Note: the PDK is modified. The flow below ran on IHP SG13G2 with a modified .lib file, in which the cells' delays, pin capacitances and power were randomly rescaled. The results are therefore not those of the original IHP SG13G2. The other PDK files (.lef, .gds, wire RC) are unchanged.

--- config.mk ---
export PLATFORM = ihp-sg13g2
export DESIGN_NAME = apb_master_arbiter_flat
export DESIGN_NICKNAME = d
export VERILOG_FILES = /design/src/rtl/apb_master_arbiter_pkg.sv /design/src/rtl/apb_master_arbiter_if.sv /design/src/rtl/apb_master_arbiter_rr_arb2.sv /design/src/rtl/apb_master_arbiter.sv /design/src/flat_wrapper.sv
export SDC_FILE = /design/constraint.sdc
export NUM_CORES = 1
export LEC_CHECK = 0
export ABC_AREA = 1
export BUFFER_PORTS_ARGS = -buffer_cell sg13g2_buf_4
export CAP_MARGIN = 20
export CORE_UTILIZATION = 25
export CTS_CLUSTER_SIZE = 6
export DETAILED_ROUTE_END_ITERATION = 12
export LIB_FILES = /design/modified/sg13g2_stdcell_typ_1p20V_25C.lib
export PLACE_DENSITY = 0.47
export SYNTH_ARGS = -nofsm -noshare
export SYNTH_HDL_FRONTEND = slang
export SYNTH_HIERARCHICAL = 1
export SYNTH_SLANG_ARGS = --single-unit
--- constraint.sdc ---
create_clock -name clk -period 2.7 [get_ports clk]
set_input_delay 0.405 -clock clk [delete_from_list [all_inputs] [get_ports clk]]
set_output_delay 0.405 -clock clk [all_outputs]
set_load 0.02 [all_outputs]
--- src/rtl/apb_master_arbiter_pkg.sv ---
// Shared types for the two-requester APB master sequencer: FSM states,
// request/response records and default bus widths.
package apb_master_arbiter_pkg;

  localparam int unsigned APB_ADDR_W = 32;
  localparam int unsigned APB_DATA_W = 32;

  typedef enum logic [1:0] {
    ST_IDLE   = 2'd0,
    ST_SETUP  = 2'd1,
    ST_ACCESS = 2'd2
  } apb_state_e;

  typedef struct packed {
    logic [APB_ADDR_W-1:0] addr;
    logic                  write;
    logic [APB_DATA_W-1:0] wdata;
  } apb_req_t;

  typedef struct packed {
    logic [APB_DATA_W-1:0] rdata;
    logic                  err;
  } apb_rsp_t;

endpackage

--- src/rtl/apb_master_arbiter_if.sv ---
// Requester handshakes plus the shared APB master port of the arbiter.
interface apb_master_arbiter_if
  import apb_master_arbiter_pkg::*;
#(
  parameter int unsigned ADDR_W = APB_ADDR_W,
  parameter int unsigned DATA_W = APB_DATA_W
);
  logic              io_m0_valid;
  logic [ADDR_W-1:0] io_m0_addr;
  logic              io_m0_write;
  logic [DATA_W-1:0] io_m0_wdata;
  logic              io_m0_ready;
  logic              io_m0_rvalid;
  logic [DATA_W-1:0] io_m0_rdata;
  logic              io_m0_err;

  logic              io_m1_valid;
  logic [ADDR_W-1:0] io_m1_addr;
  logic              io_m1_write;
  logic [DATA_W-1:0] io_m1_wdata;
  logic              io_m1_ready;
  logic              io_m1_rvalid;
  logic [DATA_W-1:0] io_m1_rdata;
  logic              io_m1_err;

  logic [ADDR_W-1:0] io_out_paddr;
  logic              io_out_pwrite;
  logic              io_out_psel;
  logic              io_out_penable;
  logic [DATA_W-1:0] io_out_pwdata;
  logic [DATA_W-1:0] io_out_prdata;
  logic              io_out_pready;
  logic              io_out_pslverr;

  // Arbiter side: accepts requests, drives the APB port.
  modport master (
    input  io_m0_valid, io_m0_addr, io_m0_write, io_m0_wdata,
    output io_m0_ready, io_m0_rvalid, io_m0_rdata, io_m0_err,
    input  io_m1_valid, io_m1_addr, io_m1_write, io_m1_wdata,
    output io_m1_ready, io_m1_rvalid, io_m1_rdata, io_m1_err,
    output io_out_paddr, io_out_pwrite, io_out_psel, io_out_penable, io_out_pwdata,
    input  io_out_prdata, io_out_pready, io_out_pslverr
  );

  // Environment side: requesters and the APB decoder/slave.
  modport slave (
    output io_m0_valid, io_m0_addr, io_m0_write, io_m0_wdata,
    input  io_m0_ready, io_m0_rvalid, io_m0_rdata, io_m0_err,
    output io_m1_valid, io_m1_addr, io_m1_write, io_m1_wdata,
    input  io_m1_ready, io_m1_rvalid, io_m1_rdata, io_m1_err,
    input  io_out_paddr, io_out_pwrite, io_out_psel, io_out_penable, io_out_pwdata,
    output io_out_prdata, io_out_pready, io_out_pslverr
  );
endinterface

--- src/rtl/apb_master_arbiter_rr_arb2.sv ---
// Two-way round-robin picker; on a tie the requester other than
// i_last_grant wins. Purely combinational.
module rr_arb2 (
  input  logic [1:0] i_req,
  input  logic       i_last_grant,
  input  logic       i_en,
  output logic [1:0] o_gnt,
  output logic       o_gnt_idx
);
  always_comb begin
    o_gnt     = '0;
    o_gnt_idx = 1'b0;
    if (i_en) begin
      case (i_req)
        2'b01: begin
          o_gnt     = 2'b01;
          o_gnt_idx = 1'b0;
        end
        2'b10: begin
          o_gnt     = 2'b10;
          o_gnt_idx = 1'b1;
        end
        2'b11: begin
          o_gnt_idx = ~i_last_grant;
          o_gnt     = i_last_grant ? 2'b01 : 2'b10;
        end
        default: begin
          o_gnt     = '0;
          o_gnt_idx = 1'b0;
        end
      endcase
    end
  end
endmodule

--- src/rtl/apb_master_arbiter.sv ---
// Shares one APB master port between two single-transfer requesters with
// round-robin arbitration, SETUP/ACCESS sequencing and an ACCESS timeout.
module apb_master_arbiter
  import apb_master_arbiter_pkg::*;
#(
  parameter int unsigned TIMEOUT = 256,
  parameter int unsigned ADDR_W  = APB_ADDR_W,
  parameter int unsigned DATA_W  = APB_DATA_W
) (
  input  logic                  clk,
  input  logic                  reset,
  apb_master_arbiter_if.master  bus
);
  localparam int unsigned CNT_W = (TIMEOUT == 0) ? 1 : $clog2(TIMEOUT + 1);
  localparam logic [CNT_W-1:0] CNT_LAST = CNT_W'((TIMEOUT == 0) ? 0 : TIMEOUT - 1);

  apb_state_e        r_state;
  logic              r_last_grant;
  logic              r_owner;
  logic [ADDR_W-1:0] r_paddr;
  logic              r_pwrite;
  logic [DATA_W-1:0] r_pwdata;
  logic              r_psel;
  logic              r_penable;
  logic [CNT_W-1:0]  r_cnt;
  logic [1:0]        r_rvalid;
  logic [DATA_W-1:0] r_rdata0, r_rdata1;
  logic              r_err0, r_err1;

  logic [1:0]        w_gnt;
  logic              w_gnt_idx;
  logic              w_timeout;
  logic [DATA_W-1:0] w_rsp_rdata;
  logic              w_rsp_err;

  rr_arb2 u_arb (
    .i_req        ({bus.io_m1_valid, bus.io_m0_valid}),
    .i_last_grant (r_last_grant),
    .i_en         ((r_state == ST_IDLE) && !reset),
    .o_gnt        (w_gnt),
    .o_gnt_idx    (w_gnt_idx)
  );

  assign w_timeout   = (TIMEOUT != 0) && !bus.io_out_pready && (r_cnt == CNT_LAST);
  // An aborted access reports no data; writes never return data.
  assign w_rsp_rdata = (bus.io_out_pready && !r_pwrite) ? bus.io_out_prdata : '0;
  assign w_rsp_err   = bus.io_out_pready ? bus.io_out_pslverr : 1'b1;

  always_ff @(posedge clk) begin
    if (reset) begin
      r_state      <= ST_IDLE;
      r_last_grant <= 1'b1;
      r_owner      <= 1'b0;
      r_paddr      <= '0;
      r_pwrite     <= 1'b0;
      r_pwdata     <= '0;
      r_psel       <= 1'b0;
      r_penable    <= 1'b0;
      r_cnt        <= '0;
      r_rvalid     <= '0;
      r_rdata0     <= '0;
      r_rdata1     <= '0;
      r_err0       <= 1'b0;
      r_err1       <= 1'b0;
    end else begin
      r_rvalid <= '0;
      case (r_state)
        ST_IDLE: begin
          if (|w_gnt) begin
            r_paddr      <= w_gnt_idx ? bus.io_m1_addr  : bus.io_m0_addr;
            r_pwrite     <= w_gnt_idx ? bus.io_m1_write : bus.io_m0_write;
            r_pwdata     <= w_gnt_idx ? bus.io_m1_wdata : bus.io_m0_wdata;
            r_last_grant <= w_gnt_idx;
            r_owner      <= w_gnt_idx;
            r_psel       <= 1'b1;
            r_state      <= ST_SETUP;
          end
        end
        ST_SETUP: begin
          r_penable <= 1'b1;
          r_cnt     <= '0;
          r_state   <= ST_ACCESS;
        end
        ST_ACCESS: begin
          if (bus.io_out_pready || w_timeout) begin
            r_psel            <= 1'b0;
            r_penable         <= 1'b0;
            r_state           <= ST_IDLE;
            r_rvalid[r_owner] <= 1'b1;
            if (r_owner) begin
              r_rdata1 <= w_rsp_rdata;
              r_err1   <= w_rsp_err;
            end else begin
              r_rdata0 <= w_rsp_rdata;
              r_err0   <= w_rsp_err;
            end
          end else if (r_cnt != '1) begin
            r_cnt <= r_cnt + 1'b1;
          end
        end
        default: r_state <= ST_IDLE;
      endcase
    end
  end

  assign bus.io_m0_ready    = w_gnt[0];
  assign bus.io_m1_ready    = w_gnt[1];
  assign bus.io_m0_rvalid   = r_rvalid[0];
  assign bus.io_m1_rvalid   = r_rvalid[1];
  assign bus.io_m0_rdata    = r_rdata0;
  assign bus.io_m1_rdata    = r_rdata1;
  assign bus.io_m0_err      = r_err0;
  assign bus.io_m1_err      = r_err1;
  assign bus.io_out_paddr   = r_paddr;
  assign bus.io_out_pwrite  = r_pwrite;
  assign bus.io_out_pwdata  = r_pwdata;
  assign bus.io_out_psel    = r_psel;
  assign bus.io_out_penable = r_penable;
endmodule

--- src/flat_wrapper.sv ---
// flat-port wrapper written by rule: the top's interface ports become plain ports
module apb_master_arbiter_flat import apb_master_arbiter_pkg::*;
#(
  parameter int unsigned TIMEOUT = 256,
  parameter int unsigned ADDR_W  = APB_ADDR_W,
  parameter int unsigned DATA_W  = APB_DATA_W
)
  (clk, reset, bus_io_m0_valid, bus_io_m0_addr, bus_io_m0_write, bus_io_m0_wdata, bus_io_m0_ready, bus_io_m0_rvalid, bus_io_m0_rdata, bus_io_m0_err, bus_io_m1_valid, bus_io_m1_addr, bus_io_m1_write, bus_io_m1_wdata, bus_io_m1_ready, bus_io_m1_rvalid, bus_io_m1_rdata, bus_io_m1_err, bus_io_out_paddr, bus_io_out_pwrite, bus_io_out_psel, bus_io_out_penable, bus_io_out_pwdata, bus_io_out_prdata, bus_io_out_pready, bus_io_out_pslverr);
  apb_master_arbiter_if #(.ADDR_W(ADDR_W), .DATA_W(DATA_W)) bus_i ();
  input  logic clk;
  input  logic reset;
  input wire logic [$bits(bus_i.io_m0_valid)-1:0] bus_io_m0_valid;
  input wire logic [$bits(bus_i.io_m0_addr)-1:0] bus_io_m0_addr;
  input wire logic [$bits(bus_i.io_m0_write)-1:0] bus_io_m0_write;
  input wire logic [$bits(bus_i.io_m0_wdata)-1:0] bus_io_m0_wdata;
  output wire logic [$bits(bus_i.io_m0_ready)-1:0] bus_io_m0_ready;
  output wire logic [$bits(bus_i.io_m0_rvalid)-1:0] bus_io_m0_rvalid;
  output wire logic [$bits(bus_i.io_m0_rdata)-1:0] bus_io_m0_rdata;
  output wire logic [$bits(bus_i.io_m0_err)-1:0] bus_io_m0_err;
  input wire logic [$bits(bus_i.io_m1_valid)-1:0] bus_io_m1_valid;
  input wire logic [$bits(bus_i.io_m1_addr)-1:0] bus_io_m1_addr;
  input wire logic [$bits(bus_i.io_m1_write)-1:0] bus_io_m1_write;
  input wire logic [$bits(bus_i.io_m1_wdata)-1:0] bus_io_m1_wdata;
  output wire logic [$bits(bus_i.io_m1_ready)-1:0] bus_io_m1_ready;
  output wire logic [$bits(bus_i.io_m1_rvalid)-1:0] bus_io_m1_rvalid;
  output wire logic [$bits(bus_i.io_m1_rdata)-1:0] bus_io_m1_rdata;
  output wire logic [$bits(bus_i.io_m1_err)-1:0] bus_io_m1_err;
  output wire logic [$bits(bus_i.io_out_paddr)-1:0] bus_io_out_paddr;
  output wire logic [$bits(bus_i.io_out_pwrite)-1:0] bus_io_out_pwrite;
  output wire logic [$bits(bus_i.io_out_psel)-1:0] bus_io_out_psel;
  output wire logic [$bits(bus_i.io_out_penable)-1:0] bus_io_out_penable;
  output wire logic [$bits(bus_i.io_out_pwdata)-1:0] bus_io_out_pwdata;
  input wire logic [$bits(bus_i.io_out_prdata)-1:0] bus_io_out_prdata;
  input wire logic [$bits(bus_i.io_out_pready)-1:0] bus_io_out_pready;
  input wire logic [$bits(bus_i.io_out_pslverr)-1:0] bus_io_out_pslverr;
  assign bus_i.io_m0_valid = bus_io_m0_valid;
  assign bus_i.io_m0_addr = bus_io_m0_addr;
  assign bus_i.io_m0_write = bus_io_m0_write;
  assign bus_i.io_m0_wdata = bus_io_m0_wdata;
  assign bus_io_m0_ready = bus_i.io_m0_ready;
  assign bus_io_m0_rvalid = bus_i.io_m0_rvalid;
  assign bus_io_m0_rdata = bus_i.io_m0_rdata;
  assign bus_io_m0_err = bus_i.io_m0_err;
  assign bus_i.io_m1_valid = bus_io_m1_valid;
  assign bus_i.io_m1_addr = bus_io_m1_addr;
  assign bus_i.io_m1_write = bus_io_m1_write;
  assign bus_i.io_m1_wdata = bus_io_m1_wdata;
  assign bus_io_m1_ready = bus_i.io_m1_ready;
  assign bus_io_m1_rvalid = bus_i.io_m1_rvalid;
  assign bus_io_m1_rdata = bus_i.io_m1_rdata;
  assign bus_io_m1_err = bus_i.io_m1_err;
  assign bus_io_out_paddr = bus_i.io_out_paddr;
  assign bus_io_out_pwrite = bus_i.io_out_pwrite;
  assign bus_io_out_psel = bus_i.io_out_psel;
  assign bus_io_out_penable = bus_i.io_out_penable;
  assign bus_io_out_pwdata = bus_i.io_out_pwdata;
  assign bus_i.io_out_prdata = bus_io_out_prdata;
  assign bus_i.io_out_pready = bus_io_out_pready;
  assign bus_i.io_out_pslverr = bus_io_out_pslverr;
  apb_master_arbiter #(.TIMEOUT(TIMEOUT), .ADDR_W(ADDR_W), .DATA_W(DATA_W)) u_core (.clk(clk), .reset(reset), .bus(bus_i));
endmodule
--- ihp-sg13g2_excerpts/config.mk ---
# Excerpt of ihp-sg13g2/config.mk
# The design's config.mk overrides what is set with ?=.
export DONT_USE_CELLS += \
sg13g2_lgcp_1 \
sg13g2_sighold \
sg13g2_slgcp_1 \
sg13g2_dfrbp_2
export IO_PLACER_V ?= Metal2
export IO_PLACER_H ?= Metal3
export CORE_MARGIN ?= 17.5
export PLACE_DENSITY ?= 0.65
export MIN_ROUTING_LAYER    ?= Metal2
export MAX_ROUTING_LAYER    ?= Metal5
--- ihp-sg13g2_excerpts/tech.lef ---
# Excerpt of ihp-sg13g2/lef/sg13g2_tech.lef
LAYER Metal2
  TYPE ROUTING ;
  DIRECTION VERTICAL ;
  PITCH 0.48 ;
  WIDTH 0.20 ;
END Metal2
LAYER Metal3
  TYPE ROUTING ;
  DIRECTION HORIZONTAL ;
  PITCH 0.42 ;
  WIDTH 0.20 ;
END Metal3
LAYER Metal4
  TYPE ROUTING ;
  DIRECTION VERTICAL ;
  PITCH 0.48 ;
  WIDTH 0.20 ;
END Metal4
LAYER Metal5
  TYPE ROUTING ;
  DIRECTION HORIZONTAL ;
  PITCH 0.42 ;
  WIDTH 0.20 ;
END Metal5
# Excerpt of ihp-sg13g2/lef/sg13g2_stdcell.lef
SITE CoreSite
  CLASS CORE ;
  SIZE 0.48 BY 3.78 ;
END CoreSite
--- ihp-sg13g2_excerpts/setRC.tcl ---
# Excerpt of ihp-sg13g2/setRC.tcl
# kohm/um and pF/um, for estimates until the routed wires are extracted.
set_layer_rc -layer Metal2 -resistance 2.53519E-03 -capacitance 1.69121E-04
set_layer_rc -layer Metal3 -resistance 1.54329E-03 -capacitance 1.82832E-04
set_layer_rc -layer Metal4 -resistance 6.31424E-04 -capacitance 1.66454E-04
set_layer_rc -layer Metal5 -resistance 6.84051E-04 -capacitance 8.57431E-05
set_wire_rc -signal -resistance 2.07259E-03 -capacitance 1.73072E-04
set_wire_rc -clock -resistance 2.48603E-03 -capacitance 1.44812E-04
--- ihp-sg13g2_excerpts/modified/cells.lib ---
/* modified .lib: these are not the original PDK's values */
/* Excerpt of the modified library that the flow read. Cells: for some kinds of gate, the type with
   the most total area after synthesis (run 1). It also covers part of the worst setup path after
   layout (run 1). Some of that path's arcs have their delay table, with only the index points near
   the path's slews and loads. Further tables are examples, with their first few index points only.
   Everything else is left out. */
/* /design/modified/sg13g2_stdcell_typ_1p20V_25C.lib (modified) */
library (sg13g2_stdcell_typ_1p20V_25C) {
  delay_model : table_lookup;
  capacitive_load_unit (1,pf);
  leakage_power_unit : "1pW";
  time_unit : "1ns";
  voltage_unit : "1V";
  input_threshold_pct_fall : 50;
  input_threshold_pct_rise : 50;
  nom_voltage : 1.2;
  output_threshold_pct_fall : 50;
  output_threshold_pct_rise : 50;
  slew_lower_threshold_pct_fall : 20;
  slew_lower_threshold_pct_rise : 20;
  slew_upper_threshold_pct_fall : 80;
  slew_upper_threshold_pct_rise : 80;
  power_lut_template (POWER_7x7ds1) {
    variable_1 : input_transition_time;
    variable_2 : total_output_net_capacitance;
  }
  lu_table_template (TIMING_DELAY_7x7ds1) {
    variable_1 : input_net_transition;
    variable_2 : total_output_net_capacitance;
  }
  power_lut_template (passive_POWER_7x1ds1) {
    variable_1 : input_transition_time;
  }
  cell (sg13g2_a21oi_1) {
    area : 9.072;
    cell_leakage_power : 194.611;
    pin (Y) {
      direction : "output";
      function : "!((A1*A2)+B1)";
      max_capacitance : 0.3;
      timing () {
        related_pin : "A1";
        timing_sense : negative_unate;
        timing_type : combinational;
        cell_rise (TIMING_DELAY_7x7ds1) {
          index_1 ("0.0186, 0.0966");
          index_2 ("0.001, 0.0234, 0.039");
          values ( \
            "0.0567613, 0.216231, 0.325171", \
            "0.0879038, 0.255506, 0.364959" \
          );
        }
      }
    }
    pin (A1) {
      direction : "input";
      capacitance : 0.00295364;
      rise_capacitance : 0.0029262;
      fall_capacitance : 0.00298108;
    }
    pin (A2) {
      direction : "input";
      capacitance : 0.0029885;
      rise_capacitance : 0.0030339;
      fall_capacitance : 0.0029431;
    }
    pin (B1) {
      direction : "input";
      capacitance : 0.00282072;
      rise_capacitance : 0.00288982;
      fall_capacitance : 0.00275163;
    }
  }
  cell (sg13g2_and3_1) {
    area : 12.7008;
    cell_leakage_power : 217.06;
    pin (X) {
      direction : "output";
      function : "(A*B*C)";
      max_capacitance : 0.3;
      timing () {
        related_pin : "A";
        timing_sense : positive_unate;
        timing_type : combinational;
        cell_rise (TIMING_DELAY_7x7ds1) {
          index_1 ("0.0186, 0.0966, 0.174");
          index_2 ("0.001, 0.0234, 0.039");
          values ( \
            "0.0872034, 0.160543, 0.203187", \
            "0.118049, 0.191883, 0.234807", \
            "0.140504, 0.215827, 0.258772" \
          );
        }
      }
    }
    pin (A) {
      direction : "input";
      capacitance : 0.00187643;
      rise_capacitance : 0.00187116;
      fall_capacitance : 0.00188169;
    }
    pin (B) {
      direction : "input";
      capacitance : 0.00186066;
      rise_capacitance : 0.00189183;
      fall_capacitance : 0.00182949;
    }
    pin (C) {
      direction : "input";
      capacitance : 0.00186664;
      rise_capacitance : 0.00190669;
      fall_capacitance : 0.00182658;
    }
  }
  cell (sg13g2_buf_1) {
    area : 7.2576;
    cell_leakage_power : 127.968;
    pin (X) {
      direction : "output";
      function : "A";
      max_capacitance : 0.3;
      timing () {
        related_pin : "A";
        timing_sense : positive_unate;
        timing_type : combinational;
        cell_rise (TIMING_DELAY_7x7ds1) {
          index_1 ("0.0186, 0.0966");
          index_2 ("0.001, 0.0234, 0.039");
          values ( \
            "0.056162, 0.130306, 0.179547", \
            "0.093761, 0.168628, 0.217949" \
          );
        }
      }
    }
    pin (A) {
      direction : "input";
      capacitance : 0.00162964;
      rise_capacitance : 0.00165077;
      fall_capacitance : 0.00160852;
    }
  }
  cell (sg13g2_dfrbpq_1) {
    area : 48.9888;
    cell_leakage_power : 571.778;
    pin (Q) {
      direction : "output";
      function : "IQ";
      max_capacitance : 0.3;
      timing () {
        related_pin : "CLK";
        timing_sense : non_unate;
        timing_type : rising_edge;
        cell_rise (TIMING_DELAY_7x7ds1) {
          index_1 ("0.0186, 0.0966, 0.174");
          index_2 ("0.001, 0.0234, 0.039");
          values ( \
            "0.148496, 0.210478, 0.251628", \
            "0.184189, 0.246717, 0.287977", \
            "0.208574, 0.270987, 0.312237" \
          );
        }
      }
    }
    pin (CLK) {
      direction : "input";
      capacitance : 0.00227114;
      rise_capacitance : 0.00243487;
      fall_capacitance : 0.00208012;
      internal_power () {
        rise_power (passive_POWER_7x1ds1) {
          index_1 ("0.0186, 0.0966, 0.174");
          values ( \
            "0.00740136, 0.00714254, 0.00716022" \
          );
        }
      }
    }
    pin (D) {
      direction : "input";
      capacitance : 0.00116409;
      rise_capacitance : 0.00115581;
      fall_capacitance : 0.00117237;
    }
    pin (RESET_B) {
      direction : "input";
      capacitance : 0.00417106;
      rise_capacitance : 0.0041792;
      fall_capacitance : 0.00416427;
    }
    ff (IQ,IQN) {
      clear : "RESET_B'";
      clocked_on : "CLK";
      next_state : "D";
    }
  }
  cell (sg13g2_inv_1) {
    area : 5.4432;
    cell_leakage_power : 107.105;
    pin (Y) {
      direction : "output";
      function : "!(A)";
      max_capacitance : 0.3;
      timing () {
        related_pin : "A";
        timing_sense : negative_unate;
        timing_type : combinational;
        cell_fall (TIMING_DELAY_7x7ds1) {
          index_1 ("0.0186, 0.0966");
          index_2 ("0.001, 0.0234, 0.039");
          values ( \
            "0.0304222, 0.110387, 0.16311", \
            "0.0607168, 0.18031, 0.237887" \
          );
        }
      }
      internal_power () {
        related_pin : "A";
        rise_power (POWER_7x7ds1) {
          index_1 ("0.0186, 0.0966, 0.174");
          index_2 ("0.001, 0.0234, 0.039");
          values ( \
            "0.000911022, 0.00117152, 0.00116794", \
            "0.000910752, 0.00102651, 0.00107251", \
            "0.00102084, 0.00099309, 0.00102088" \
          );
        }
      }
    }
    pin (A) {
      direction : "input";
      capacitance : 0.0029248;
      rise_capacitance : 0.00297758;
      fall_capacitance : 0.00287202;
    }
  }
  cell (sg13g2_mux2_1) {
    area : 18.144;
    cell_leakage_power : 216.778;
    pin (X) {
      direction : "output";
      function : "(!S*A0)+(S*A1)";
      max_capacitance : 0.3;
      timing () {
        related_pin : "A0";
        timing_sense : positive_unate;
        timing_type : combinational;
        cell_rise (TIMING_DELAY_7x7ds1) {
          index_1 ("0.0186, 0.0966, 0.174");
          index_2 ("0.001, 0.0234");
          values ( \
            "0.0832059, 0.157582", \
            "0.120608, 0.195335", \
            "0.14606, 0.221728" \
          );
        }
      }
    }
    pin (A0) {
      direction : "input";
      capacitance : 0.00197419;
      rise_capacitance : 0.00200434;
      fall_capacitance : 0.00194404;
    }
    pin (A1) {
      direction : "input";
      capacitance : 0.00204807;
      rise_capacitance : 0.0020781;
      fall_capacitance : 0.00201805;
    }
    pin (S) {
      direction : "input";
      capacitance : 0.00358572;
      rise_capacitance : 0.00361858;
      fall_capacitance : 0.00355286;
    }
  }
  cell (sg13g2_nand2_1) {
    area : 7.2576;
    cell_leakage_power : 84.4954;
    pin (Y) {
      direction : "output";
      function : "!(A*B)";
      max_capacitance : 0.3;
      internal_power () {
        related_pin : "B";
        rise_power (POWER_7x7ds1) {
          index_1 ("0.0186, 0.0966, 0.174");
          index_2 ("0.001, 0.0234, 0.039");
          values ( \
            "0.00117007, 0.00125857, 0.00124377", \
            "0.00107857, 0.00117692, 0.00118003", \
            "0.00114835, 0.00113993, 0.00116218" \
          );
        }
      }
    }
    pin (A) {
      direction : "input";
      capacitance : 0.00204901;
      rise_capacitance : 0.00207862;
      fall_capacitance : 0.0020194;
    }
    pin (B) {
      direction : "input";
      capacitance : 0.00211447;
      rise_capacitance : 0.00219818;
      fall_capacitance : 0.00203074;
    }
  }
  cell (sg13g2_nand4_1) {
    area : 10.8864;
    pin (Y) {
      direction : "output";
      function : "!(A*B*C*D)";
      max_capacitance : 0.3;
      timing () {
        related_pin : "A";
        timing_sense : negative_unate;
        timing_type : combinational;
        cell_fall (TIMING_DELAY_7x7ds1) {
          index_1 ("0.0186, 0.0966, 0.174");
          index_2 ("0.001, 0.0234, 0.039");
          values ( \
            "0.0559994, 0.231486, 0.351541", \
            "0.0816181, 0.264111, 0.384616", \
            "0.0996689, 0.29669, 0.417953" \
          );
        }
      }
    }
    pin (A) {
      direction : "input";
      capacitance : 0.00203843;
      rise_capacitance : 0.00206075;
      fall_capacitance : 0.0020161;
    }
    pin (B) {
      direction : "input";
      capacitance : 0.00213734;
      rise_capacitance : 0.00220596;
      fall_capacitance : 0.00206872;
    }
    pin (C) {
      direction : "input";
      capacitance : 0.00215064;
      rise_capacitance : 0.00222828;
      fall_capacitance : 0.002073;
    }
    pin (D) {
      direction : "input";
      capacitance : 0.00212953;
      rise_capacitance : 0.0022161;
      fall_capacitance : 0.00204297;
    }
  }
  cell (sg13g2_nor2_1) {
    area : 7.2576;
    pin (Y) {
      direction : "output";
      function : "!(A+B)";
      max_capacitance : 0.3;
      timing () {
        related_pin : "A";
        timing_sense : negative_unate;
        timing_type : combinational;
        cell_rise (TIMING_DELAY_7x7ds1) {
          index_1 ("0.0186, 0.0966");
          index_2 ("0.001, 0.0234");
          values ( \
            "0.0574686, 0.236896", \
            "0.0898865, 0.279535" \
          );
        }
      }
    }
    pin (A) {
      direction : "input";
      capacitance : 0.00282783;
      rise_capacitance : 0.00280133;
      fall_capacitance : 0.00285434;
    }
    pin (B) {
      direction : "input";
      capacitance : 0.00271473;
      rise_capacitance : 0.00278328;
      fall_capacitance : 0.00264617;
    }
  }
  cell (sg13g2_nor2_2) {
    area : 10.8864;
    cell_leakage_power : 159.227;
    pin (Y) {
      direction : "output";
      function : "!(A+B)";
      max_capacitance : 0.3;
    }
    pin (A) {
      direction : "input";
      capacitance : 0.00539709;
      rise_capacitance : 0.00535457;
      fall_capacitance : 0.00543961;
    }
    pin (B) {
      direction : "input";
      capacitance : 0.00521202;
      rise_capacitance : 0.00534854;
      fall_capacitance : 0.00507548;
    }
  }
  cell (sg13g2_nor2b_2) {
    area : 12.7008;
    pin (Y) {
      direction : "output";
      function : "!(A+!B_N)";
      max_capacitance : 0.6;
      timing () {
        related_pin : "A";
        timing_sense : negative_unate;
        timing_type : combinational;
        cell_rise (TIMING_DELAY_7x7ds1) {
          index_1 ("0.0966, 0.174");
          index_2 ("0.001, 0.0468, 0.078");
          values ( \
            "0.0702883, 0.277073, 0.400803", \
            "0.0845334, 0.323076, 0.448571" \
          );
        }
      }
    }
    pin (A) {
      direction : "input";
      capacitance : 0.00527463;
      rise_capacitance : 0.00542002;
      fall_capacitance : 0.00512926;
    }
    pin (B_N) {
      direction : "input";
      capacitance : 0.00249284;
      rise_capacitance : 0.00253427;
      fall_capacitance : 0.00245141;
    }
  }
  cell (sg13g2_o21ai_1) {
    area : 9.072;
    cell_leakage_power : 105.111;
    pin (Y) {
      direction : "output";
      function : "!((A1+A2)*B1)";
      max_capacitance : 0.3;
      timing () {
        related_pin : "A1";
        timing_sense : negative_unate;
        timing_type : combinational;
        cell_rise (TIMING_DELAY_7x7ds1) {
          index_1 ("0.0186, 0.0966");
          index_2 ("0.001, 0.0234");
          values ( \
            "0.090236, 0.301896", \
            "0.12872, 0.345643" \
          );
        }
      }
    }
    pin (A1) {
      direction : "input";
      capacitance : 0.00232637;
      rise_capacitance : 0.00239028;
      fall_capacitance : 0.00226245;
    }
    pin (A2) {
      direction : "input";
      capacitance : 0.00230501;
      rise_capacitance : 0.002434;
      fall_capacitance : 0.00217603;
    }
    pin (B1) {
      direction : "input";
      capacitance : 0.00221464;
      rise_capacitance : 0.00227674;
      fall_capacitance : 0.00215255;
    }
  }
  cell (sg13g2_or2_1) {
    area : 9.072;
    cell_leakage_power : 142.47;
    pin (X) {
      direction : "output";
      function : "(A+B)";
      max_capacitance : 0.3;
      timing () {
        related_pin : "A";
        timing_sense : positive_unate;
        timing_type : combinational;
        cell_rise (TIMING_DELAY_7x7ds1) {
          index_1 ("0.0186, 0.0966");
          index_2 ("0.001, 0.0234, 0.039");
          values ( \
            "0.060876, 0.132128, 0.179036", \
            "0.101013, 0.17283, 0.219795" \
          );
        }
      }
    }
    pin (A) {
      direction : "input";
      capacitance : 0.00185156;
      rise_capacitance : 0.00184448;
      fall_capacitance : 0.00185864;
    }
    pin (B) {
      direction : "input";
      capacitance : 0.00172284;
      rise_capacitance : 0.00176172;
      fall_capacitance : 0.00168395;
    }
  }
  cell (sg13g2_tiehi) {
    area : 7.2576;
    cell_leakage_power : 59.2274;
    pin (L_HI) {
      direction : "output";
      function : "1";
    }
  }
}
(results with the modified .lib)
# Use of the excerpt's cells after synthesis (run 1)
# synth_cells_by_type
cell	count	total_area_um2
dfrbpq_1	148	7250.3
nand2_1	197	1429.7
inv_1	221	1202.9
mux2_1	65	1179.4
nand4_1	68	740.3
o21ai_1	69	626.0
a21oi_1	67	607.8
nor2_2	51	555.2
buf_1	54	391.9
nor2_1	21	152.4
and3_1	1	12.7
nor2b_2	1	12.7
or2_1	1	9.1
tiehi	1	7.3
types not in the excerpt (11)	60	707.6
all cells	1025	14885.3

# Worst setup path after layout (run 1), arc by arc
# Loads are pin plus wire capacitance. Wire resistance can move a delay away from a plain table lookup.
# layout_launch
path_kind	register to register
launch_clk_at_ns	0.3715
# layout_arcs
cell	arc	edge_in_out	input_wire_delay_ns	input_slew_ns	fanout	load_cap_pF	arc_delay_ns	t_out_ns
dfrbpq_1	CLK->Q	rise->rise	0.0000	0.0268	3	0.0115	0.1812	0.5527
nand2_2	B->Y	rise->fall	0.0001	0.0530	3	0.0144	0.0734	0.6262
inv_2	A->Y	fall->rise	0.0002	0.0568	2	0.0065	0.0538	0.6802
nand4_1	A->Y	rise->fall	0.0000	0.0416	3	0.0129	0.1578	0.8380
nor2b_2	A->Y	fall->rise	0.0002	0.1686	2	0.0076	0.1176	0.9557
nand4_1	A->Y	rise->fall	0.0001	0.0980	2	0.0093	0.1495	1.1054
nand2_2	A->Y	fall->rise	0.0001	0.1372	7	0.0311	0.1089	1.2144
buf_1	A->X	rise->rise	0.0002	0.0920	8	0.0282	0.1812	1.3958
nand3_1	A->Y	rise->fall	0.0005	0.1368	8	0.0333	0.2887	1.6850
buf_1	A->X	fall->fall	0.0006	0.2929	7	0.0259	0.2178	1.9034
buf_1	A->X	fall->fall	0.0004	0.1008	7	0.0263	0.1690	2.0729
nand2_1	A->Y	fall->rise	0.0002	0.0994	1	0.0035	0.0528	2.1259
inv_1	A->Y	rise->fall	0.0000	0.0397	1	0.0030	0.0468	2.1727
nor2_1	A->Y	fall->rise	0.0000	0.0300	1	0.0053	0.0971	2.2698
# layout_capture
t_arrival_ns	2.2699
t_required_ns	2.9455
setup_slack_ns	0.6756

(results with the modified .lib)
==> results of run 1 <==
worst max-delay path, stage by stage, from the launching register on:
cell and delay [ns]:
sg13g2_dfrbpq_1 0.18, sg13g2_nand2_2 0.07, sg13g2_inv_2 0.05, sg13g2_nand4_1 0.16, sg13g2_nor2b_2 0.12, sg13g2_nand4_1 0.15, sg13g2_nand2_2 0.11, sg13g2_buf_1 0.18
sg13g2_nand3_1 0.29, sg13g2_buf_1 0.22, sg13g2_buf_1 0.17, sg13g2_nand2_1 0.05, sg13g2_inv_1 0.05, sg13g2_nor2_1 0.10
worst paths after layout:
kind,endpoint,depth (start not counted),from,slack (ns)
worst max-delay path,u_core/bus.io_m1_rdata[20]$_SDFFE_PP0P_,13,u_core/r_cnt[1]$_SDFFE_PP0P_,0.68
worst min-delay path,u_core/r_state[1]$_SDFFE_PP0P_,3,reset,0.26
worst max register to register,u_core/bus.io_m1_rdata[20]$_SDFFE_PP0P_,13,u_core/r_cnt[1]$_SDFFE_PP0P_,0.68
worst min register to register,u_core/r_cnt[0]$_SDFFE_PP0P_,1,u_core/r_cnt[0]$_SDFFE_PP0P_,0.29
sequential cells by signal (all words and copies together), names as in the netlist, 2 cells and up:
register,count
u_core/r_rvalid,2
u_core/bus.io_out_pwdata,32
u_core/r_cnt,9
u_core/bus.io_m0_rdata,32
u_core/bus.io_out_paddr,32
u_core/bus.io_m1_rdata,32
u_core/r_state,2
cell type report:
| type | count | area, µm² |
|---|---|---|
| clock buffer | 61 | 1680 |
| fill | 3812 | 36800 |
| inverter | 224 | 1220 |
| multi-input combinational | 575 | 5660 |
| sequential | 148 | 7250 |
| tie | 148 | 1070 |
| timing repair buffer | 410 | 5180 |
metal layers:
metal   share of wire  vias to the layer above  wire length (µm)  track usage
Metal4         0.0038                        0               149            0
Metal2           0.43                     3315             17000        0.131
Metal1              -                     4232                 -            -
Metal5              0                        -                 0            0
Metal3           0.56                       47             22100        0.134
cells in the mapped netlist (2+ instances only):
cell type        number  area share
sg13g2_nand2b_2       2      0.0020
sg13g2_nor2_2        51       0.037
sg13g2_a21oi_1       67       0.041
sg13g2_dfrbpq_1     148        0.49
sg13g2_nand2_1      197       0.096
sg13g2_inv_1        221       0.081
sg13g2_nand4_1       68       0.050
sg13g2_o21ai_1       69       0.042
sg13g2_nand3_1       14      0.0085
sg13g2_nor3_1         2      0.0012
sg13g2_buf_1         54       0.026
sg13g2_nand2b_1       8      0.0049
sg13g2_buf_4          5      0.0049
sg13g2_inv_2          3      0.0015
sg13g2_mux2_1        65       0.079
sg13g2_buf_8          8       0.013
sg13g2_nor2_1        21       0.010
sg13g2_nand2_2        6      0.0044
sg13g2_buf_2         10      0.0061
logic make-up after synthesis:
logic type / Yosys count / synth area share
muxes: 65 / 0.0792
other: 1 / 0.000488
and+or+nand+nor: 373 / 0.217
AOI/OAI and AO/OA: 137 / 0.0837
buffers and inverters: 301 / 0.132
DFF: 148 / 0.487
power breakdown:
| group | internal (µW) | switching [µW] |
|---|---|---|
| registers | 2120 | 50.6 |
| logic | 401 | 397 |
| clock network | 1970 | 674 |
metrics by stage:
step	hold WS (ns)	util	worst slack (ns)	cell area (µm²)	total power, µW
6_report	0.260	0.375	0.676	22100	5610
5_1_grt	0.231	0.375	0.321	22100	5880
4_1_cts	0.229	0.375	0.590	22100	5690
3_5_place_dp	0.284	0.346	0.444	20400	2990
3_3_place_gp	0.276	0.346	0.465	20400	2990
2_1_floorplan	0.262	-	1.04	16000	2550
==> impl.org, run 1 <==
** Drt
- DRC violations left :: 0
- Mean number of vias per cell :: 4.85
- Post-detailed-route count of antenna-violating nets :: 0
- Routed length per instance :: 25.0 µm
- For this block, the via count after detailed routing is 7594.
- DR pass1 iterations :: 4
- Total Routed Length :: 39200 µm
- In this run, the number of DRC markers left after iteration 0 of detailed routing was ~200.

** Hold path
- Path category of the worst min-delay check :: in -> reg

** Global route
- Total routing usage reported by global routing :: 0.0668
- After global routing the overflow that remains totals 0.
- The number of global-route vias before repair is 8419.
- The number of antenna violations at the first check in global routing was 0.
- The first global-routing pass estimated 58600 µm of wire.
- Entering global routing, the biggest net connects 17 pins.

** STA
- The number of max-fanout violations in the final report was 1.
- Peak clock frequency supported by timing :: about 490 MHz
- Post-route minimum period :: 2.02 ns
- Worst-Margin Slew :: 0.619 ns
- The total count of max-transition violations in the final report was 0.
- Number of hold violations in the final report :: 0
- Setup violations remaining at the end of the flow were counted as 0.
- Setup repair after global routing left no endpoint under its margin.
- Between clock sinks in the finished design, the worst skew comes to roughly 0.0064 ns.
- Final cycle utilization of the critical path :: 0.750
- Accumulated negative setup slack :: 0 ns
- The worst pin sits at a relative slew slack of 0.753.

** Final layout
- 0 antenna diodes ended up in the layout.
- In the layout the commonest cells are 316 x sg13g2_buf_4, 221 x sg13g2_inv_1, 197 x sg13g2_nand2_1, 148 x sg13g2_dfrbpq_1, 148 x sg13g2_tiehi.
- P&R area growth vs syn :: 48.3%
- Leaving out fill and tap cells, the most frequent cell in the layout is sg13g2_buf_4.
- Post-layout nets :: 1724
- In the final layout, the share of cells above drive strength 1 is 0.274.
- Count of non-filler cells in the finished layout :: around 1600

** Die
- 305 I/O pins were placed.
- The floorplan step defined a die boundary enclosing 0.0778 mm².
- Area of the core :: slightly below 0.06 mm²
- In this run the core area contains 64 standard-cell rows.
- Initial Utilization :: 0.253
- From bottom edge to top edge, the die measures 279 µm.
- Count of inserted tapcells :: 0
- Measured along the x axis, the die boundary spans 279 µm.

** Clocking
- H-tree lvl count :: 5
- TritonCTS built the clock tree.
- For this design, the CTS-stage hold fixing added 0 buffers.
- Worst-skew pair later-pin latency :: 0.38 ns
- Number of setup buffers added after CTS :: 0
- Post-cts gate resize count :: 0
- The clock passes through at most 3 buffers.
- Total clock buffers created by CTS :: 49
- Clock net sink count :: 148
- Clock edge transition at the registers on the reported setup and hold paths :: approximately 0.03 ns
- The tree is rooted in a sg13g2_buf_8.

** Run status
- The checks that failed: max-fanout violations.
- Outcome :: finished with violations

** Yosys
- Primary FF master, synth :: sg13g2_dfrbpq_1
- In the synthesized netlist, the number of instances is 1025.
- In this run the mean area of a mapped cell was 14.5 µm².
- The share of the Yosys chip area taken by registers is 0.487.
- Number of warning messages in the yosys log :: 5
- Cell Area, Synth :: 0.0149 mm²
- The synthesized design contains 148 register bits.
- Number of unique standard cell types used by synthesis :: 25

** Power and ir drop
- VDD sags by at most 5440 µV.
- Leakage power summed over all cells :: 2.54 µW
- Dividing total power by cell area gives a power density of 254 mW/mm².

** Placement
- Final weighted congestion in routability-driven placement :: 0.610
- The HPWL after detailed placement is around 33000 µm.
- After detailed placement, the design holds a cell count of 1505.
- Port bufs :: 304

** Flow run
- Max-cap violations in this run came to 0.

** Critical path
- Sort of element at the end of the critical path :: flip-flop
- STA classifies the critical path startpoint as a flip-flop.
- At the worst endpoint, the required time is roughly 3 ns.
- In this run the worst path has a maximum fanout of 8.
- Worst Setup Path Type :: reg -> reg
- STA puts the critical path data arrival time at 2.27 ns.
Power figures use the tool's default switching activity.
==> run 2: changes to the inputs <==
ABC_AREA = 0   (was 1)
PLACE_DENSITY = 0.48   (was 0.47)
clock period = 2.1 ns   (was 2.7 ns; I/O delays follow)
(results with the modified .lib)
==> impl.org, run 2 <==
** Run status
- Outcome :: finished with violations (unchanged)
- Violated checks :: max-fanout violations (unchanged)

** Placement
- The global placer's final weighted congestion is 0.607 (was 0.610).
- Dpl cell area :: 0.0184 mm² (was 0.0204 mm²)
- Port bufs :: 304 (unchanged)
- The number of cells in the design after placement is 1227 (was 1505).
- Final HPWL DP :: 29500 µm (was 32600 µm)

** STA
- The worst clock skew came to 0.00771 ns (was 0.00637 ns).
- Unrepaired setup endpoints after global routing: false (unchanged).
- Final cycle utilization of the critical path :: 0.893
- The measured slew at the worst slew-check pin came to 0.604 ns (was 0.619 ns).
- The routed design could run at a clock period as short as roughly 1.9 ns.
- The worst hold slack across all endpoints was 0.115 ns (was 0.260 ns).
- Number of pins exceeding their max-slew limit in the final report :: 0 (unchanged)
- The worst slew margin relative to its limit was 0.759 (was 0.753).
- Peak clock frequency supported by timing :: about 530 MHz
- The total count of hold-check failures in the final report came to 0 (unchanged).
- Accumulated negative setup slack :: 0 ns (unchanged)
- Pins over their fanout limit :: 1 (unchanged)
- Final setup violation count :: 0 (unchanged)

** Yosys
- The cell type with the highest aggregate area in the netlist is sg13g2_dfrbpq_1 (unchanged).
- The post-synthesis instance area was 0.0133 mm² (was 0.0149 mm²).
- Flip-flop and latch count after synthesis :: 148 (unchanged)
- The dominant cell by count in the synthesized netlist was sg13g2_dfrbpq_1 (was sg13g2_inv_1).
- Primary FF master, synth :: sg13g2_dfrbpq_1 (unchanged)
- The count of mapped cells out of synthesis is 756 (was 1025).
- Post-synthesis average cell area :: 17.6 µm² (was 14.5 µm²)
- Number of unique standard cell types used by synthesis :: 33 (was 25)
- Most frequent cells after synthesis: 148 x sg13g2_dfrbpq_1, 146 x sg13g2_nor2_1, 73 x sg13g2_inv_1 (was 221 x sg13g2_inv_1, 197 x sg13g2_nand2_1, 148 x sg13g2_dfrbpq_1).
- Seq/Total Area, Yosys :: 0.546 (was 0.487)
- Portion of synthesized cell area occupied by the leading cell type :: 0.546 (was 0.487)
- Top cells by area, synth: sg13g2_dfrbpq_1 55%, sg13g2_mux2_1 9.2%, sg13g2_nor2_1 8.0% (was sg13g2_dfrbpq_1 49%, sg13g2_nand2_1 9.6%, sg13g2_inv_1 8.1%).
- The number of warnings reported in the yosys synthesis log was 5 (unchanged).

** Critical path
- The startpoint class of the critical path is a flip-flop (unchanged).
- Slowest cell delay on critical path :: 0.21 ns (was 0.29 ns)
- The classification of the worst setup path is reg -> out (was reg -> reg).
- The critical path capture point type is an output pin (was flip-flop).
- Total stage count of the critical path :: 6 (was 13)
- The number of cells on the worst reg-to-reg path was 6 (was 13).
- Req. time, crit path :: 1.78 ns (was 2.95 ns)
- The buffer and inverter count on the worst path came to 3 (was 5).
- Worst path arrival time :: 1.56 ns (was 2.27 ns)
- The highest net fanout along the worst path was 8 (unchanged).
- Cell-by-cell listing of the critical path: nor3_2 -> nand2_2 -> a21oi_2 -> buf_2 -> buf_1 -> buf_4 (was nand2_2 -> inv_2 -> nand4_1 -> nor2b_2 -> nand4_1 -> nand2_2 -> buf_1 -> nand3_1 -> buf_1 -> buf_1 -> nand2_1 -> inv_1 -> nor2_1).
- Critical Path Slowest Stage Cell :: sg13g2_dfrbpq_1 (was sg13g2_nand3_1)
- The kind of cell adding the most delay to the critical path was buffers and inverters (was simple AND/OR/NAND/NOR gates).

** Flow run
- Max cap viols :: 0 (unchanged)

** Power and ir drop
- Sequential cell fraction of total power :: 0.387 (about the same)
- Clock power share :: 0.475 (was 0.471)
- The leakage power came to 2.22 µW (was 2.54 µW).
- The switching share of power was 0.196 (was 0.200).
- Power Dens Cells :: 358 mW/mm² (was 254 mW/mm²)
- Max IR drop VDD :: 3310 µV (was 5440 µV)
- Psw :: 1410 µW (was 1120 µW)
- The total internal power was 5770 µW (was 4480 µW).
- Comb pwr share :: 0.137 (was 0.142)

** Clocking
- The clock latency of the later-clocked register in the worst-skew pair was 0.37 ns (was 0.38 ns).
- The cell chosen for the clock root was sg13g2_buf_8 (unchanged).
- Clock edge transition at the registers on the reported setup and hold paths :: 0.03 ns (about the same)
- Total clock buffers created by CTS :: 49 (unchanged)
- Clock net sink count :: 148 (unchanged)
- H-tree lvl count :: 5 (unchanged)
- The clock tree buffer depth is 3 (unchanged).
- The post-CTS setup-driven buffer insertion count was 0 (unchanged).
- The clock tree from TritonCTS was built (unchanged).

** Die
- The starting density of the core is 0.254 (was 0.253).
- The row count is 60 (was 64).
- The tapcell count is 0 (unchanged).
- I/O pin total :: 305 (unchanged)
- Vertical extent of the die :: 265 µm (was 279 µm)
- The floorplan die width came to 265 µm (was 279 µm).
- Area of the core :: 0.0521 mm² (was 0.0589 mm²)
- The floorplan die area was 0.0704 mm² (was 0.0778 mm²).

** Drt
- The number of nets with antenna violations after routing is 0 (unchanged).
- Routed length per instance :: 27.8 µm (was 25.0 µm)
- Total via count in the routed design :: 6280 (was 7594)
- Number of DRC violations after detailed-routing iteration 0 :: 229 (was 206)
- Mean number of vias per cell :: 4.88 (was 4.85)
- The remaining routing DRC violations was 0 (unchanged).
- The final wirelength was 35800 µm (was 39200 µm).
- The number of detailed-route iterations in the first pass came to 4 (unchanged).

** Global route
- The overall routing resource usage was 0.0664 (was 0.0668).
- The routing usage on Metal2 was 0.136 (was 0.131).
- The pin count of the biggest net entering global routing came to 17 (unchanged).
- The global routing usage on Metal4 is 0.000366 (was 0).
- The number of global-route vias before repair came to 7188 (was 8419).
- First-pass GRT wire length :: 52100 µm (was 58600 µm)
- Metal3 Track Usage GR :: 0.129 (was 0.134)
- Busiest metal layer after global routing :: Metal2 (was Metal3)
- The number of antenna violations at the first check in global routing came to 0 (unchanged).
- Total congestion overflow after global routing :: 0 (unchanged)

** Hold path
- The worst hold path class was in -> reg (unchanged).
- The depth of the worst hold-timing path is 3 (unchanged).

** Final layout
- Top library cells by usage in the layout, fill and taps aside: 316 x sg13g2_buf_4, 148 x sg13g2_dfrbpq_1, 148 x sg13g2_tiehi, 146 x sg13g2_nor2_1 (was 316 x sg13g2_buf_4, 221 x sg13g2_inv_1, 197 x sg13g2_nand2_1, 148 x sg13g2_dfrbpq_1, 148 x sg13g2_tiehi).
- Count of non-filler cells in the finished layout :: 1288 (was 1566)
- Proportion of layout cells with a drive suffix above 1 :: 0.296 (was 0.274)
- The antenna cell count came to 0 (unchanged).
- The most common cell after layout, fill and taps aside was sg13g2_buf_4 (unchanged).
- P&R area growth vs syn :: 51.0% (was 48.3%)
- Post-route standard cell area excluding fillers :: 0.0200 mm² (was 0.0221 mm²)
- Post-layout nets :: 1446 (was 1724)
-- run 2: changes by cell type after synthesis, moves of 6 or more --
cell	change
sg13g2_nand2_1	-127
sg13g2_buf_8	+9
sg13g2_nand3_1	-8
sg13g2_nor2_1	+125
sg13g2_a21oi_1	-57
sg13g2_nor2_2	-51
sg13g2_nand4_1	-66
sg13g2_nor3_1	+67
sg13g2_buf_16	+6
sg13g2_inv_1	-148
sg13g2_buf_1	-32
-- run 2: timing repair --
action,4_1_cts,5_1_grt
gates resized for setup,0,2
hold buffers,0,0
setup endpoints to repair,0,1
-- run 2: layout make-up --
cell class	instances	area [µm²]
tie	148	1070
multi-input combinational	474	4640
timing repair buffer	383	5000
sequential	148	7250
clock buffer	61	1680
inverter	74	405
fill	3324	32100
-- run 2: metal layers --
| layer | wire length, µm | share of wire |
|---|---|---|
| Metal5 | 0 | 0 |
| Metal4 | 275 | 0.0077 |
| Metal3 | 19400 | 0.54 |
| Metal2 | 16100 | 0.45 |
-- run 2: power by group through the flow --
| stage | sequential, µW | combinational, µW | clock (µW) |
|---|---|---|---|
| CTS | 2780 | 1000 | 3480 |
| finish | 2780 | 987 | 3410 |
| floorplan | 2890 | 427 | 0 |
| global placement | 2800 | 1000 | 0 |
| global route | 2790 | 1080 | 3630 |
| detailed placement | 2810 | 999 | 0 |
-- run 2: logic make-up after synthesis --
family,Yosys count,synth area share
AO/OA/AOI/OAI,86,0.0607
AND/OR/NAND/NOR,321,0.197
multiplexers,67,0.0916
other,1,0.000547
flip-flops,148,0.546
buffers and inverters,133,0.104
-- run 2: worst register-to-register path, stage by stage (launching register included) --
cell	delay, ns
sg13g2_dfrbpq_1	0.21
sg13g2_nand4_1	0.24
sg13g2_or4_1	0.32
sg13g2_a22oi_1	0.17
sg13g2_buf_1	0.28
sg13g2_buf_1	0.24
sg13g2_o21ai_1	0.13
-- run 2: through the flow --
step,worst slack [ns],power [µW],util
3_5_place_dp,0.206,3810,0.352
4_1_cts,0.0559,7270,0.384
2_1_floorplan,0.0635,3310,-
5_1_grt,0.0674,7510,0.384
6_report,0.224,7180,0.384
3_3_place_gp,0.276,3800,0.352
-- run 2: path summary, 6_finish.rpt --
| kind | from | end | slack (ns) |
|---|---|---|---|
| max | u_core/r_state[0]$_SDFFE_PP0P_ | bus_io_m1_ready | 0.22 |
| min | bus_io_out_prdata[5] | u_core/bus.io_m1_rdata[5]$_SDFFE_PP0P_ | 0.11 |
| max reg2reg | u_core/r_cnt[1]$_SDFFE_PP0P_ | u_core/bus.io_m1_rdata[3]$_SDFFE_PP0P_ | 0.40 |
| min reg2reg | u_core/r_cnt[8]$_SDFFE_PP0P_ | u_core/r_cnt[8]$_SDFFE_PP0P_ | 0.28 |
==> run 3: changes to the inputs <==
CELL_PAD_IN_SITES_DETAIL_PLACEMENT = 1   (was not set)
CELL_PAD_IN_SITES_GLOBAL_PLACEMENT = 1   (was not set)
CORE_UTILIZATION = 39   (was 25)
PLACE_DENSITY = 0.84   (was 0.48)
(results with the modified .lib)
==> impl.org, run 3 (synthesis gave the netlist of run 2 again) <==
** Critical path
- Critical Path Most Common Cell :: sg13g2_buf_1
- Sort of element at the end of the critical path :: output pin (unchanged)
- The startpoint class of the critical path is a flip-flop (unchanged).
- RR Startpoint :: u_core/r_state[0]$_SDFFE_PP0P_ (was u_core/r_cnt[1]$_SDFFE_PP0P_)
- The required time of the critical path is 1.78 ns (about the same).
- Slowest cell delay on critical path :: 0.27 ns (was 0.21 ns)
- The endpoint arrival time on the critical path came to 1.61 ns (was 1.56 ns).
- Cell-by-cell listing of the critical path :: nor3_1 -> nand2_2 -> a21oi_2 -> buf_1 -> buf_1 -> buf_4 (was nor3_2 -> nand2_2 -> a21oi_2 -> buf_2 -> buf_1 -> buf_4)
- The slowest cell on the critical path is sg13g2_nor3_1 (was sg13g2_dfrbpq_1).
- The timing startpoint of the critical path is u_core/r_state[0]$_SDFFE_PP0P_ (unchanged).
- Crit-path max FO :: 7 (was 8)
- Worst Setup Path Type :: reg -> out (unchanged)

** Run status
- Outcome :: finished with violations (unchanged)
- Violated checks: max-fanout violations (unchanged).

** Die
- Count of inserted tapcells :: 0 (unchanged)
- Chip Width :: 219 µm (was 265 µm)
- The floorplan die area is 0.0482 mm² (was 0.0704 mm²).
- Initial Utilization :: 0.398 (was 0.254)
- Vertical extent of the die :: 219 µm (was 265 µm)
- The core area was 0.0334 mm² (was 0.0521 mm²).
- I/O pin total :: 305 (unchanged)
- The row count came to 48 (was 60).

** Global route
- The overflow left after global routing is 0 (unchanged).
- The number of global-route vias before repair is 7249 (was 7188).
- First-pass GRT wire length :: 55300 µm (was 52100 µm)
- Number of antenna violations at the first check in global routing :: 0 (unchanged)
- Total routing usage reported by global routing :: 0.103 (was 0.0664)
- The pin count of the biggest net entering global routing was 17 (unchanged).

** STA
- The highest attainable clock frequency came to 518 MHz (was 533 MHz).
- The total setup violations reported at the end of the flow was 0 (unchanged).
- Number of pins exceeding their max-slew limit in the final report :: 0 (unchanged)
- Unrepaired setup endpoints after global routing: false (unchanged).
- Worst Skew :: 0.00929 ns (was 0.00771 ns)
- Final cycle utilization of the critical path :: 0.919 (was 0.893)
- The measured slew at the worst slew-check pin came to 0.518 ns (was 0.604 ns).
- Accumulated negative setup slack :: 0 ns (unchanged)
- The final critical delay including setup and external delays was 1.93 ns (was 1.88 ns).
- Number of hold violations in the final report :: 0 (unchanged)
- The number of max-fanout violations in the final report was 1 (unchanged).
- Normalized max-slew margin :: 0.793 (was 0.759)

** Clocking
- The cell chosen for the clock root was sg13g2_buf_8 (unchanged).
- Clock net sink count :: 148 (unchanged)
- Post-cts gate resize count :: 0 (unchanged)
- The H-tree depth is 5 (unchanged).
- The clock latency of the later-clocked register in the worst-skew pair came to 0.38 ns (was 0.37 ns).
- Clock edge transition at the registers on the reported setup and hold paths :: 0.03 ns (about the same)
- Post-cts hold buffer count :: 0 (unchanged)
- The post-CTS setup-driven buffer insertion count is 0 (unchanged).
- Total clock buffers created by CTS :: 49 (unchanged)
- Largest buffer count on any clock path :: 3 (unchanged)
- Clock tree from TritonCTS :: built (unchanged)

** Drt
- Post-detailed-route count of antenna-violating nets :: 0 (unchanged)
- The final wirelength is 37000 µm (was 35800 µm).
- DR pass1 iterations :: 4 (unchanged)
- Total via count in the routed design :: 6462 (was 6280)
- The per-cell via count in the routed design is 5.03 (was 4.88).
- DRC violations left :: 0 (unchanged)
- The post-detailed-route wirelength per cell was 28.8 µm (was 27.8 µm).
- Number of DRC violations after detailed-routing iteration 0 :: 281 (was 229)

** Final layout
- The total number of nets in the final design is 1443 (was 1446).
- P&R area growth vs syn :: 50.8% (was 51.0%)
- Top library cells by usage in the layout, fill and taps aside: 316 x sg13g2_buf_4, 148 x sg13g2_dfrbpq_1, 148 x sg13g2_tiehi, 146 x sg13g2_nor2_1 (unchanged).
- The share of cells above drive strength 1 came to 0.293 (was 0.296).
- The most common cell after layout, fill and taps aside is sg13g2_buf_4 (unchanged).
- The share of the core filled with cells in the final layout is 0.600 (was 0.384).
- Antenna cells :: 0 (unchanged)

** Hold path
- The startpoint of the worst hold path is bus_io_out_prdata[31] (was bus_io_out_prdata[5]).
- Path category of the worst min-delay check :: in -> reg (unchanged)

** Placement
- Port bufs :: 304 (unchanged)
- The global placer's final weighted congestion came to 0.605 (was 0.607).
- The half-perimeter wire length after placement was 29400 µm (was 29500 µm).

** Power and ir drop
- The peak supply drop was 7340 µV (was 3310 µV).
- Power Dens Cells :: 359 mW/mm² (was 358 mW/mm²)
- The leakage power came to 0.916 µW (was 2.22 µW).
- Post-layout total power :: 7180 µW (about the same)

** Flow run
- The count of maximum capacitance violations came to 0 (unchanged).
==> run 3: cell count changes in the layout (fill, tap and decap cells not counted) <==
cell | before | now
sg13g2_buf_2 | 6 | 3
sg13g2_nor3_1 | 68 | 69
sg13g2_nor3_2 | 2 | 1
==> run 3: final cells by class <==
| cell class | count | area (µm²) |
|---|---|---|
| clock buffer | 61 | 1680 |
| tie | 148 | 1070 |
| inverter | 74 | 405 |
| fill | 2183 | 13300 |
| multi-input combinational | 474 | 4630 |
| sequential | 148 | 7250 |
| timing repair buffer | 380 | 4970 |
==> run 3: final timing paths <==
check	endpoint	slack, ns	depth (start not counted)
hold / removal	u_core/bus.io_m0_rdata[31]$_SDFFE_PP0P_	0.12	3
hold reg to reg	u_core/r_cnt[8]$_SDFFE_PP0P_	0.28	1
setup reg to reg	u_core/bus.io_out_pwdata[27]$_SDFFE_PP0P_	0.27	9
setup / recovery	bus_io_m1_ready	0.17	6
==> run 3: stage by stage <==
step	cells	worst slack, ns	hold WS (ns)	instance area, µm²
global route	1285	0.00779	0.0903	20000
floorplan	903	0.0635	0.255	14300
CTS	1285	0.136	0.0907	20000
global placement	1224	0.308	0.273	18300
finish	1285	0.170	0.118	20000
detailed placement	1224	0.200	0.281	18300
==> run 3: critical path: cells and delay by family (launching register included) <==
kind	cells	cell delay [ns]
flip-flops	1	0.21
AND/OR/NAND/NOR	2	0.36
buffers and inverters	3	0.55
AO/OA/AOI/OAI	1	0.13
==> run 3: layer usage <==
metal   track usage  part of all wire  routed length (µm)  up-vias
Metal1            -                 -                   -     3476
Metal2        0.252              0.53               19700     2935
Metal5            0                 0                   0        -
Metal3        0.167              0.46               17000       51
Metal4            0             0.012                 428        0
==> run 3: where the power goes <==
group | switching, µW | total (µW) | internal, µW
Sequential | 68.0 | 2790 | 2720
Clock | 863 | 3390 | 2530
Combinational | 476 | 1000 | 524
